[config.mk]
export PLATFORM = ihp-sg13g2
export DESIGN_NAME = fetch_ir_stage
export DESIGN_NICKNAME = d
export VERILOG_FILES = /design/src/rtl/fetch_ir_stage.sv
export SDC_FILE = /design/constraint.sdc
export NUM_CORES = 1
export LEC_CHECK = 0
export BUFFER_PORTS_ARGS = -buffer_cell sg13g2_buf_4
export CAP_MARGIN = 20
export CORE_MARGIN = 24
export CORE_UTILIZATION = 55
export CTS_BUF_LIST = sg13g2_buf_4 sg13g2_buf_8
export CTS_CLUSTER_SIZE = 6
export DETAILED_ROUTE_END_ITERATION = 10
export PLACE_DENSITY = 0.85
export SLEW_MARGIN = 5
export SYNTH_ARGS = -nofsm -noshare
export SYNTH_HDL_FRONTEND = slang
export SYNTH_SLANG_ARGS = --single-unit
[constraint.sdc]
create_clock -name clk -period 1.7 [get_ports clk]
set_clock_uncertainty 0.1 [all_clocks]
set_input_delay 0.17 -clock clk [delete_from_list [all_inputs] [get_ports clk]]
set_output_delay 0.17 -clock clk [all_outputs]
set_load 0.01 [all_outputs]
[src/rtl/fetch_ir_stage.sv]
`default_nettype none
// ============================================================================
// Module   : fetch_ir_stage
// Purpose  : Instruction-fetch stage for the MIPS cores. Owns the PC, drives
//            a req/ack instruction-memory port and registers each returned
//            word into IR together with a valid flag, its PC and PC+4.
//            Handles downstream stall (one-word skid) and branch/jump
//            redirect, including squash of a fetch that is still in flight.
// Ports    : clk, reset             - clock (rising edge), sync active-high reset
//            stall                  - downstream hold of IR/ir_valid/pc_out
//            redirect, redirect_pc  - taken branch/jump and its target
//            imem_req, imem_addr    - fetch request / address (state-decoded)
//            imem_rdata, imem_ack   - returned word / one-cycle completion
//            IR, ir_valid           - registered instruction and valid flag
//            pc_out, pc_plus4       - PC of the word in IR and PC+4
//            fetch_count            - instructions loaded into IR
//                                     (only with FETCH_PERF_CNT_EN)
// Options  : `define FETCH_PERF_CNT_EN to add the fetch_count port/counter.
// Revision : 1.0 - initial release
// ============================================================================
module fetch_ir_stage #(
    parameter logic [31:0] RESET_PC = 32'h0000_0000,
    parameter logic [31:0] NOP_WORD = 32'h0000_0000
) (
    input  logic        clk,
    input  logic        reset,
    input  logic        stall,
    input  logic        redirect,
    input  logic [31:0] redirect_pc,
    output logic        imem_req,
    output logic [31:0] imem_addr,
    input  logic [31:0] imem_rdata,
    input  logic        imem_ack,
    output logic [31:0] IR,
    output logic        ir_valid,
    output logic [31:0] pc_out,
    output logic [31:0] pc_plus4
`ifdef FETCH_PERF_CNT_EN
   ,output logic [31:0] fetch_count
`endif
);

    localparam logic [1:0] c_ST_IDLE   = 2'd0;
    localparam logic [1:0] c_ST_FETCH  = 2'd1;
    localparam logic [1:0] c_ST_HOLD   = 2'd2;
    localparam logic [1:0] c_ST_SQUASH = 2'd3;

    logic [1:0]  r_state;
    logic [31:0] r_pc;        // next address to fetch
    logic [31:0] r_sq_addr;   // address of the request being squashed
    logic [31:0] r_ir;
    logic        r_ir_valid;
    logic [31:0] r_pc_out;
    logic [31:0] r_pc_plus4;
    logic [31:0] r_skid;
    logic [31:0] r_skid_pc;

    logic [31:0] w_pc_inc;
    logic [31:0] w_redir_pc;
    logic        w_ir_load;

    assign w_pc_inc   = r_pc + 32'd4;
    assign w_redir_pc = redirect_pc & 32'hFFFF_FFFC;

    // A word enters IR either straight from memory or out of the skid.
    assign w_ir_load = !redirect && !stall &&
                       (((r_state == c_ST_FETCH) && imem_ack) || (r_state == c_ST_HOLD));

    // Request/address decode purely from state and registers, so stall and
    // redirect never reach the memory port combinationally. While squashing,
    // the address must stay at the outstanding request, not the new target.
    assign imem_req  = (r_state == c_ST_FETCH) || (r_state == c_ST_SQUASH);
    assign imem_addr = (r_state == c_ST_SQUASH) ? r_sq_addr : r_pc;

    assign IR       = r_ir;
    assign ir_valid = r_ir_valid;
    assign pc_out   = r_pc_out;
    assign pc_plus4 = r_pc_plus4;

    always_ff @(posedge clk) begin
        if (reset) begin
            r_state    <= c_ST_IDLE;
            r_pc       <= RESET_PC;
            r_sq_addr  <= RESET_PC;
            r_ir       <= NOP_WORD;
            r_ir_valid <= 1'b0;
            r_pc_out   <= RESET_PC;
            r_pc_plus4 <= RESET_PC + 32'd4;
            r_skid     <= NOP_WORD;
            r_skid_pc  <= 32'd0;
        end else begin
            if (redirect && (r_state != c_ST_IDLE)) begin
                // Redirect wins over stall and ack: flush IR and the skid.
                r_pc       <= w_redir_pc;
                r_ir       <= NOP_WORD;
                r_ir_valid <= 1'b0;
                r_skid     <= NOP_WORD;
                r_skid_pc  <= 32'd0;
                case (r_state)
                    c_ST_FETCH: begin
                        if (imem_ack) begin
                            r_state <= c_ST_FETCH;      // returned word dropped
                        end else begin
                            r_state   <= c_ST_SQUASH;   // wait out the old request
                            r_sq_addr <= r_pc;
                        end
                    end
                    c_ST_HOLD:   r_state <= c_ST_FETCH;
                    default:     r_state <= c_ST_SQUASH; // SQUASH keeps old address
                endcase
            end else begin
                case (r_state)
                    c_ST_IDLE: begin
                        r_state <= c_ST_FETCH;
                        if (redirect) begin
                            r_pc       <= w_redir_pc;
                            r_ir       <= NOP_WORD;
                            r_ir_valid <= 1'b0;
                        end
                    end
                    c_ST_FETCH: begin
                        if (imem_ack) begin
                            r_pc <= w_pc_inc;
                            if (stall) begin
                                r_skid    <= imem_rdata;
                                r_skid_pc <= r_pc;
                                r_state   <= c_ST_HOLD;
                            end else begin
                                r_ir       <= imem_rdata;
                                r_ir_valid <= 1'b1;
                                r_pc_out   <= r_pc;
                                r_pc_plus4 <= w_pc_inc;
                            end
                        end else if (!stall) begin
                            r_ir_valid <= 1'b0;         // bubble while waiting
                        end
                    end
                    c_ST_HOLD: begin
                        if (!stall) begin
                            r_ir       <= r_skid;
                            r_ir_valid <= 1'b1;
                            r_pc_out   <= r_skid_pc;
                            r_pc_plus4 <= r_skid_pc + 32'd4;
                            r_state    <= c_ST_FETCH;
                        end
                    end
                    c_ST_SQUASH: begin
                        if (imem_ack) begin
                            r_state <= c_ST_FETCH;      // stale word discarded
                        end
                    end
                    default: r_state <= c_ST_IDLE;
                endcase
            end
        end
    end

`ifdef FETCH_PERF_CNT_EN
    logic [31:0] r_fetch_count;

    always_ff @(posedge clk) begin
        if (reset) begin
            r_fetch_count <= 32'd0;
        end else if (w_ir_load) begin
            r_fetch_count <= r_fetch_count + 32'd1;
        end
    end

    assign fetch_count = r_fetch_count;
`else
    logic w_unused_load;
    assign w_unused_load = w_ir_load;
`endif

endmodule
`default_nettype wire

==> results_dict.tcl, run 1 <==
set metrics [dict create \
    first_pass_iters 6 \
    die_width_um 249 \
    avgRoutedWirePerCell_um 27.7 \
    synth_seq_cells 225 \
    max_cap_viol_count 0 \
    worst-endpoint-required_ns 1.73 \
    grt_first_pass_wirelength_mm 84.4 \
    post_synth_instance_area_um2 22200 \
    row_count 52 \
    wl_mm 55.7 \
    ant_nets 0 \
    drive_above_1_share_pct 14.5 \
    clock.fmax_mhz 607 \
    dp.cells 1893 \
    worst_setup_hold_path_clk_slew_ns 0.03 \
    clock_tree.htree_level_count 3 \
    antennaDiodeCount 0 \
    finalCoreUtilization_pct 73.7 \
    initial_util_pct 56.2 \
    number_of_global_route_vias_before_repair 11600 \
    overflow 0 \
    design.core.area_um2 39400 \
    cellLeakagePower_nw 847 \
    design.die.area_um2 61900 \
    report.power.total_mw 12.3 \
    timing.final.hold_violations 0 \
    worstMarginPinSlew_ns 0.368 \
    dominantRegCellSynth "sg13g2_dfrbpq_1" \
    cts_buffers 47 \
    max_ir_drop_vdd_v 0.0156 \
    global_route.usage.total_pct 11.7 \
    vias 12000 \
    power.density_nw_per_um2 425 \
    number_of_failing_setup_endpoints_in_the_final_timing_report 0 \
    yosysWarnings 1 \
    max_slew_margin_pct 85.3 \
    drv_slew 0 \
    tritoncts_num_sinks 225 \
    finish.cell_count_without_fillers 2008 \
    synth.distinct_cells 33 \
    syn2layout_area_growth_pct 31.2 \
    antenna_found_initial 0 \
    grt_start_max_net_pins 9 \
    clock_tree.buffer_depth 3 \
    hold_class "primary input to flop" \
    drt-vias-per-instance 5.98 \
    place.port_buffers 196 \
    cts_tree "done" \
    outcome "finished, final reports clean" \
    clk-insertion-delay-late_ns 0.28 \
    timing.final.crit_period_ns 1.65 \
    postSynthCellCount 1416 \
    die_height_um 249 \
    dp_hpwl_mm 41.5 \
    ctsRootBufferMaster "sg13g2_buf_8" \
    max_fanout_violation_count 0 \
    drt-initial-drc-count 980 \
    critPathKind "flop to flop" \
    post-route-period-util_pct 96.9 \
    remaining_drc_errors 0 \
    finish.net_count 2076 \
    cp-end-kind "flop" \
    worst-path-max-fanout 5 \
    num_io_pins 199 \
    cp_data_arrival_time_ns 1.68 \
    startpoint_type "flop" \
    part_of_the_yosys_area_used_for_sequential_elements_pct 49.7 \
    syn_avg_cell_area_um2 15.6 \
    gpl.final_weighted_congestion 0.542 \
    taps 0 \
]
cells in the final DEF, fill, tap and decap left out, drive strengths merged, types with 25 or more instances in the layout:
cell	n
dfrbpq	225
nor3	51
o21ai	80
tiehi	225
a221oi	41
xor2	29
a21oi	145
xnor2	43
dlygate4sd3	54
nand2	316
mux2	36
nand3	58
nand4	25
buf	470
nor2	115
sequential cells by signal (all words and copies together), names as in the netlist:
| register | cells |
|---|---|
| pc_out | 32 |
| r_skid_pc | 32 |
| IR | 32 |
| r_skid | 32 |
| r_state | 2 |
| ir_valid | 1 |
| pc_plus4 | 30 |
| r_pc | 32 |
| r_sq_addr | 32 |
report_power, final:
part	switching, mW	internal, mW
clock	1.46	2.16
sequential	0.0917	7.41
combinational	0.684	0.540
path summary, 6_finish.rpt:
check,start,end,slack [ns],cells past startpoint
worst min-delay path,redirect_pc[30],r_pc[30]$_SDFFE_PP0P_,0.05,3
worst min register to register,pc_out[2]$_SDFFE_PP0P_,pc_out[2]$_SDFFE_PP0P_,0.19,2
worst max register to register,r_skid_pc[15]$_SDFFE_PP0P_,pc_plus4[29]$_SDFFE_PP0P_,0.05,7
worst max-delay path,r_skid_pc[15]$_SDFFE_PP0P_,pc_plus4[29]$_SDFFE_PP0P_,0.05,7
what timing repair did:
item,CTS,global route
hold buffers,53,1
endpoints found under the hold margin,51,1
gates resized for setup,0,6
endpoints found under the setup margin,0,72
setup buffers,0,11
per-stage QoR:
| stage | hold WS [ns] | setup WS, ns | TNS, ns | instance area [um2] |
|---|---|---|---|---|
| after global routing | 0.0303 | -0.0337 | -0.145 | 29100 |
| after floorplan | 0.176 | 0.183 | 0 | 23800 |
| after detailed placement | 0.183 | 0.0717 | 0 | 26900 |
| after CTS | 0.00115 | 0.0450 | 0 | 28900 |
| final | 0.0459 | 0.0522 | 0 | 29100 |
| after global placement | 0.177 | 0.116 | 0 | 26900 |
routing by layer:
| metal | wire [um] | global-route usage [%] |
|---|---|---|
| Metal5 | 82 | 0 |
| Metal4 | 3750 | 0.309 |
| Metal3 | 23600 | 17.8 |
| Metal2 | 28300 | 30.2 |
layout make-up:
type | instances | area [um2]
timing repair buffer | 474 | 5500
inverter | 18 | 98.0
multi-input combinational | 1016 | 9630
sequential | 225 | 11000
clock buffer | 50 | 1180
tie | 225 | 1630
fill | 1723 | 10400
worst max-delay path, cell delays in order (launching register included):
cell and delay, ns:
sg13g2_dfrbpq_1 0.24, sg13g2_nand4_1 0.21, sg13g2_or3_1 0.26, sg13g2_nor4_2 0.15
sg13g2_buf_2 0.13, sg13g2_nand3_1 0.11, sg13g2_xor2_1 0.13, sg13g2_a221oi_1 0.16
logic make-up after synthesis:
logic type	after synthesis	share of synthesized area [%]
XOR/XNOR	72	4.72
AO/OA/AOI/OAI	286	12.9
multiplexers	36	2.95
flip-flops	225	49.7
buffers and inverters	174	6.80
other	1	0.0328
AND/OR/NAND/NOR	622	22.8
cells in the mapped netlist (all sizes together) (17+ instances only):
library cell | number | share of area [%]
buf | 156 | 6.4
nor2 | 115 | 3.8
nand2 | 316 | 10
a21oi | 145 | 5.9
nand4 | 25 | 1.2
nand3 | 58 | 2.4
nor3 | 51 | 2.2
xnor2 | 43 | 2.8
mux2 | 36 | 2.9
inv | 18 | 0.44
dfrbpq | 225 | 50
o21ai | 80 | 3.3
xor2 | 29 | 1.9
a221oi | 41 | 2.7
and2 | 17 | 0.70
Power figures use the tool's default switching activity.
==> inputs of run 2 (changes only) <==
--- a/config.mk
+++ b/config.mk
@@ -8,11 +8,11 @@
 export BUFFER_PORTS_ARGS = -buffer_cell sg13g2_buf_4
 export CAP_MARGIN = 20
 export CORE_MARGIN = 24
-export CORE_UTILIZATION = 55
+export CORE_UTILIZATION = 50
 export CTS_BUF_LIST = sg13g2_buf_4 sg13g2_buf_8
 export CTS_CLUSTER_SIZE = 6
 export DETAILED_ROUTE_END_ITERATION = 10
-export PLACE_DENSITY = 0.85
+export PLACE_DENSITY = 0.79
 export SLEW_MARGIN = 5
 export SYNTH_ARGS = -nofsm -noshare
 export SYNTH_HDL_FRONTEND = slang
==> run 2 against run 1 <==
Net effect:
- sequential cell count did not move
- die area is 8.0% higher
- register-to-register slack better by 0.04 ns
- non-clock buffer count decreased by 3
- combinational power about the same
- sequential power is essentially flat
- first-iteration DRC count fell by 18%
- power down 0.17%
- fmax grew 2.5%
- via count decreased by 2.4%
- worst hold slack worse by 0.014 ns
- critical path type unchanged
==> results_dict.tcl, run 2 (same netlist as run 1, synthesis figures left out) <==
set metrics [dict create \
    drt-vias-per-instance 5.85 \
    layout_commonest_cell "sg13g2_nand2_1" \
    timing.final.hold_violations 0 \
    cts_buffers 47 \
    dp.cells 1890 \
    antennaDiodeCount 0 \
    multiInputGateArea_um2 9640 \
    design.core.area_um2 43700 \
    rsz0062_at_grt "no" \
    clock.fmax_mhz 622 \
    worstMarginPinSlew_ns 0.417 \
    syn2layout_area_growth_pct 31.0 \
    overflow 0 \
    tritoncts_num_sinks 225 \
    report.power.total_mw 12.3 \
    wl_mm 54.0 \
    remaining_drc_errors 0 \
    first_pass_iters 5 \
    startpoint_type "flop" \
    number_of_global_route_vias_before_repair 11700 \
    metal3_usage_pct 16.2 \
    setup_total_negative_slack_ns 0 \
    worst-endpoint-required_ns 1.73 \
    finish.cell_count_without_fillers 2005 \
    gpl.final_weighted_congestion 0.546 \
    avgRoutedWirePerCell_um 26.9 \
    design.die.area_um2 66800 \
    grt-busiest-layer "Metal2" \
    globalRoutemetal2Util_pct 26.8 \
    place.port_buffers 196 \
    drv_slew 0 \
    critPathKind "flop to flop" \
    grt_start_max_net_pins 9 \
    num-fill-cells 2118 \
    dp_hpwl_mm 42.2 \
    clock_tree.buffer_depth 3 \
    worst_setup_hold_path_clk_slew_ns 0.03 \
    antenna_found_initial 0 \
    finish.net_count 2073 \
    max_ir_drop_vdd_v 0.0104 \
    global_route.usage.total_pct 10.6 \
    cts_tree "done" \
    worst-path-max-fanout 5 \
    num_io_pins 199 \
    die_width_um 259 \
    grt_first_pass_wirelength_mm 82.1 \
    use_metal4_pct 0.340 \
    row_count 55 \
    layout.cells.most_common_list "316 x sg13g2_nand2_1, 225 x sg13g2_tiehi, 223 x sg13g2_dfrbpq_1, 204 x sg13g2_buf_4, 187 x sg13g2_buf_1" \
    initial_util_pct 50.7 \
    cp_data_arrival_time_ns 1.64 \
    worst_hold_slack_ns 0.0315 \
    power.density_nw_per_um2 424 \
    regArea_um2 11000 \
    drt-initial-drc-count 807 \
    ant_nets 0 \
    clock_tree.htree_level_count 3 \
    max_fanout_violation_count 0 \
    hold_class "primary input to flop" \
    die_height_um 259 \
    ctsRootBufferMaster "sg13g2_buf_8" \
    max_slew_margin_pct 83.4 \
    taps 0 \
    post-route-period-util_pct 94.6 \
    number_of_failing_setup_endpoints_in_the_final_timing_report 0 \
    vias 11700 \
    clk-insertion-delay-late_ns 0.28 \
    final_critical_path_setup_slack_ns 0.0920 \
    drive_above_1_share_pct 14.8 \
    dpl_worst_slack_ns 0.0728 \
    timing.final.crit_period_ns 1.61 \
    max_cap_viol_count 0 \
    outcome "finished, final reports clean" \
    cellLeakagePower_nw 1110 \
    cp-end-kind "flop" \
]
run 2: cell count changes in the layout (fill, tap and decap cells not counted):
cell / delta
sg13g2_dfrbpq_2: +1
sg13g2_and2_1: -1
sg13g2_and2_2: +1
sg13g2_dlygate4sd3_1: -4
sg13g2_nor4_1: -1
sg13g2_buf_1: -1
sg13g2_and3_2: +1
sg13g2_nor4_2: +1
sg13g2_buf_2: +2
sg13g2_and3_1: -1
sg13g2_dfrbpq_1: -1
run 2: worst max-delay path, cell delays in order (launching register included):
cell,delay [ns]
sg13g2_dfrbpq_1,0.22
sg13g2_nand4_1,0.16
sg13g2_or3_1,0.22
sg13g2_nor4_2,0.22
sg13g2_buf_2,0.16
sg13g2_nand3_1,0.10
sg13g2_xor2_1,0.12
sg13g2_a221oi_1,0.17
run 2: stage by stage:
stage	util [%]	area, um2
finish	66.4	29000
global route	66.4	29000
CTS	66.1	28900
detailed placement	61.5	26900
global placement	61.5	26900
floorplan	-	23800
run 2: layout make-up:
| class | count | area share, % |
|---|---|---|
| clock buffers | 50 | 4.06 |
| multi-input cells | 1016 | 33.2 |
| inverters | 18 | 0.337 |
| repair buffers | 471 | 18.8 |
| tie cells | 225 | 5.63 |
| flip-flops and latches | 225 | 38.0 |
run 2: final timing paths:
path                                   start                         to  slack (ns)  cells after the start
setup / recovery  r_skid_pc[16]$_SDFFE_PP0P_  pc_plus4[29]$_SDFFE_PP0P_        0.09                      7
hold / removal                         stall      ir_valid$_SDFFE_PP0P_        0.03                      3
setup reg to reg  r_skid_pc[16]$_SDFFE_PP0P_  pc_plus4[29]$_SDFFE_PP0P_        0.09                      7
hold reg to reg    pc_plus4[12]$_SDFFE_PP0P_  pc_plus4[12]$_SDFFE_PP0P_        0.19                      2
run 2: report_power, final:
group	switching [mW]	internal, mW
combinational	0.669	0.534
clock	1.47	2.16
sequential	0.0868	7.41
run 2: layer usage:
metal   part of all wire, %  wire, um
Metal5                0.091        49
Metal4                  4.6      2460
Metal3                   43     23200
Metal2                   52     28200
run 2: repair_timing:
action	CTS	global route
gates resized for setup	0	10
hold endpoints to repair	49	0
endpoints found under the setup margin	0	49
setup buffers	0	15
hold buffers	50	0
==> inputs of run 3 (changes only) <==
--- a/config.mk
+++ b/config.mk
@@ -12,6 +12,7 @@
 export CTS_BUF_LIST = sg13g2_buf_4 sg13g2_buf_8
 export CTS_CLUSTER_SIZE = 6
 export DETAILED_ROUTE_END_ITERATION = 10
+export GPL_TIMING_DRIVEN = 0
 export PLACE_DENSITY = 0.79
 export SLEW_MARGIN = 5
 export SYNTH_ARGS = -nofsm -noshare
==> constraint.sdc (replaced) <==
create_clock -name clk -period 1.8 [get_ports clk]
set_clock_uncertainty 0.1 [all_clocks]
set_input_delay 0.18 -clock clk [delete_from_list [all_inputs] [get_ports clk]]
set_output_delay 0.18 -clock clk [all_outputs]
set_load 0.01 [all_outputs]
==> run 3 against run 2 <==
Net effect:
- via count is 7.2% higher
- sequential share of layout area is 1.3 points lower
- clock power down 4%
- count of clock-buffer cells in the layout unchanged
- worst hold slack worse by 0.013 ns
- first-iteration DRC count rose by 20%
- register-to-register slack got worse by 0.07 ns
- utilization grew 2.3 points
- routed wire length is 18% higher
- critical path depth up 3
- fmax decreased by 9.4%
- global-route usage up 1.7 points
==> results_dict.tcl, run 3 (same netlist as run 1, synthesis figures left out) <==
set metrics [dict create \
    outcome "finished, final reports clean" \
    switching_power_mw 2.22 \
    max_ir_drop_vdd_v 0.00857 \
    clock_tree.htree_level_count 3 \
    timing.final.hold_violations 0 \
    first_pass_iters 5 \
    cp_data_arrival_time_ns 1.81 \
    layout.cells.most_common_list "314 x sg13g2_nand2_1, 225 x sg13g2_tiehi, 222 x sg13g2_dfrbpq_1, 213 x sg13g2_buf_4, 201 x sg13g2_buf_1" \
    sequentialPowerShare_pct 59.8 \
    startpoint_type "flop" \
    place.port_buffers 193 \
    crit_path_start "r_pc[8]$_SDFFE_PP0P_" \
    drt-initial-drc-count 968 \
    syn2layout_area_growth_pct 35.5 \
    cts_tree "done" \
    grt_start_max_net_pins 9 \
    rrSetupSlack_ns 0.03 \
    remaining_drc_errors 0 \
    antenna_found_initial 0 \
    cellLeakagePower_nw 1060 \
    worst_setup_hold_path_clk_slew_ns 0.03 \
    cts_buffers 47 \
    die_width_um 259 \
    drv_slew 0 \
    num_io_pins 199 \
    timing.final.crit_period_ns 1.77 \
    crit-reg2reg-launch "r_pc[8]$_SDFFE_PP0P_" \
    wl_mm 63.6 \
    crit_path_end "pc_plus4[29]$_SDFFE_PP0P_" \
    dpl_worst_slack_ns -0.435 \
    ant_nets 0 \
    max_cap_viol_count 0 \
    r2r_cells 10 \
    max_fanout_violation_count 0 \
    die_height_um 259 \
    drt-vias-per-instance 6.07 \
    critical-path-max-stage-delay_ns 0.23 \
    power_frac_comb_pct 10.8 \
    global_route.usage.total_pct 12.3 \
    ctsRootBufferMaster "sg13g2_buf_8" \
    design.die.area_um2 66800 \
    crit_slowest_cell "sg13g2_nor4_2" \
    power.density_nw_per_um2 393 \
    antennaDiodeCount 0 \
    cp-end-kind "flop" \
    dp_hpwl_mm 49.6 \
    post-route-period-util_pct 98.6 \
    max_slew_margin_pct 83.4 \
    taps 0 \
    overflow 0 \
    gpl.final_weighted_congestion 0.544 \
    number_of_failing_setup_endpoints_in_the_final_timing_report 0 \
    vias 12600 \
    tritoncts_num_sinks 225 \
    final_critical_path_setup_slack_ns 0.0251 \
    rsz0062_at_grt "yes" \
    hold_class "primary input to flop" \
    clk-insertion-delay-late_ns 0.29 \
    drive_above_1_share_pct 17.3 \
    timing.rr.end "pc_plus4[29]$_SDFFE_PP0P_" \
    grt_first_pass_wirelength_mm 92.4 \
    initial_util_pct 50.7 \
    power_frac_clock_pct 29.4 \
    finish.net_count 2139 \
    worst-path-max-fanout 5 \
    number_of_global_route_vias_before_repair 12100 \
    crit_chain "buf_8 > buf_16 > nand4_1 > buf_2 > nor4_2 > buf_2 > nand2_2 > or3_1 > xor2_1 > a221oi_1" \
    clock.fmax_mhz 563 \
    layout_commonest_cell "sg13g2_nand2_1" \
    critPathKind "flop to flop" \
    avgRoutedWirePerCell_um 30.7 \
    netSwitchingFraction_pct 18.8 \
    worst-endpoint-required_ns 1.83 \
    worstMarginPinSlew_ns 0.416 \
    design.core.area_um2 43700 \
    worst_hold_slack_ns 0.0185 \
    timing.critical_path.mode_cell "sg13g2_buf_2" \
    row_count 55 \
    internal-power_mw 9.59 \
    clock_tree.buffer_depth 3 \
]
run 3: changes by cell type in the layout (fill, tap and decap cells not counted), moves of 2 or more:
cell and delta:
sg13g2_buf_1 +14, sg13g2_buf_16 +3, sg13g2_buf_2 +25, sg13g2_buf_4 +9, sg13g2_buf_8 +16, sg13g2_nand2_1 -2, sg13g2_nand2_2 +2, sg13g2_nor2_1 -3
sg13g2_nor2_2 +3
run 3: worst max-delay path, delay by kind of cell, from the launching register on:
family / cells / cell delay [ns]
simple gates: 4 / 0.60
xor+xnor: 1 / 0.12
flops: 1 / 0.19
compound gates: 1 / 0.18
buf+inv: 4 / 0.42
run 3: per-stage QoR:
step / area [um2] / power, mW / utilization [%] / cells / setup TNS (ns)
floorplan: 23800 / 7.67 / - / 1640 / 0
detailed placement: 27400 / 8.25 / 62.6 / 1941 / -27.14
finish: 30000 / 11.8 / 68.7 / 2071 / 0
global route: 30000 / 12.1 / 68.7 / 2071 / -0.129
CTS: 29600 / 11.7 / 67.6 / 2050 / 0
global placement: 26600 / 8.15 / 60.8 / 1833 / -0.392
run 3: what timing repair did:
item                                   4_1_cts  5_1_grt
pin swaps                                    8       17
resized for setup                           39       60
setup buffers                               11       22
setup endpoints to repair                  152      149
endpoints found under the hold margin       48        1
hold buffers                                48        1
run 3: power by group through the flow:
stage / combinational, mW / sequential [mW] / clock [mW]
floorplan: 0.556 / 7.12 / 0
global route: 1.38 / 7.07 / 3.64
CTS: 1.22 / 7.06 / 3.44
finish: 1.28 / 7.06 / 3.47
detailed placement: 1.14 / 7.12 / 0
global placement: 1.04 / 7.11 / 0
run 3: area by class of cell:
type / instances / area [um2]
clock buffer: 50 / 1180
tie: 225 / 1630
timing repair buffer: 383 / 5010
buffer: 154 / 1400
inverter: 18 / 99.8
sequential: 225 / 11000
multi-input combinational: 1016 / 9680
fill: 2072 / 13700
run 3: worst min-delay path by stage:
stage,slack [ns],to,start,cells after the start
5_1_grt,0.002,r_pc[8]$_SDFFE_PP0P_,redirect_pc[8],4
2_1_floorplan,0.18,r_sq_addr[0]$_SDFFE_PP0P_,r_sq_addr[0]$_SDFFE_PP0P_,2
3_5_place_dp,0.18,pc_plus4[14]$_SDFFE_PP0P_,pc_plus4[14]$_SDFFE_PP0P_,2
3_3_place_gp,0.18,pc_plus4[12]$_SDFFE_PP0P_,pc_plus4[12]$_SDFFE_PP0P_,2
4_1_cts,0.01,r_pc[10]$_SDFFE_PP0P_,redirect_pc[10],4
6_report,0.02,r_pc[12]$_SDFFE_PP0P_,redirect_pc[12],3
run 3: per-layer routing:
metal	global-route usage (%)	routed length, um
Metal2	30.3	31000
Metal3	18.9	27400
Metal4	1.19	5140
Metal5	0	31
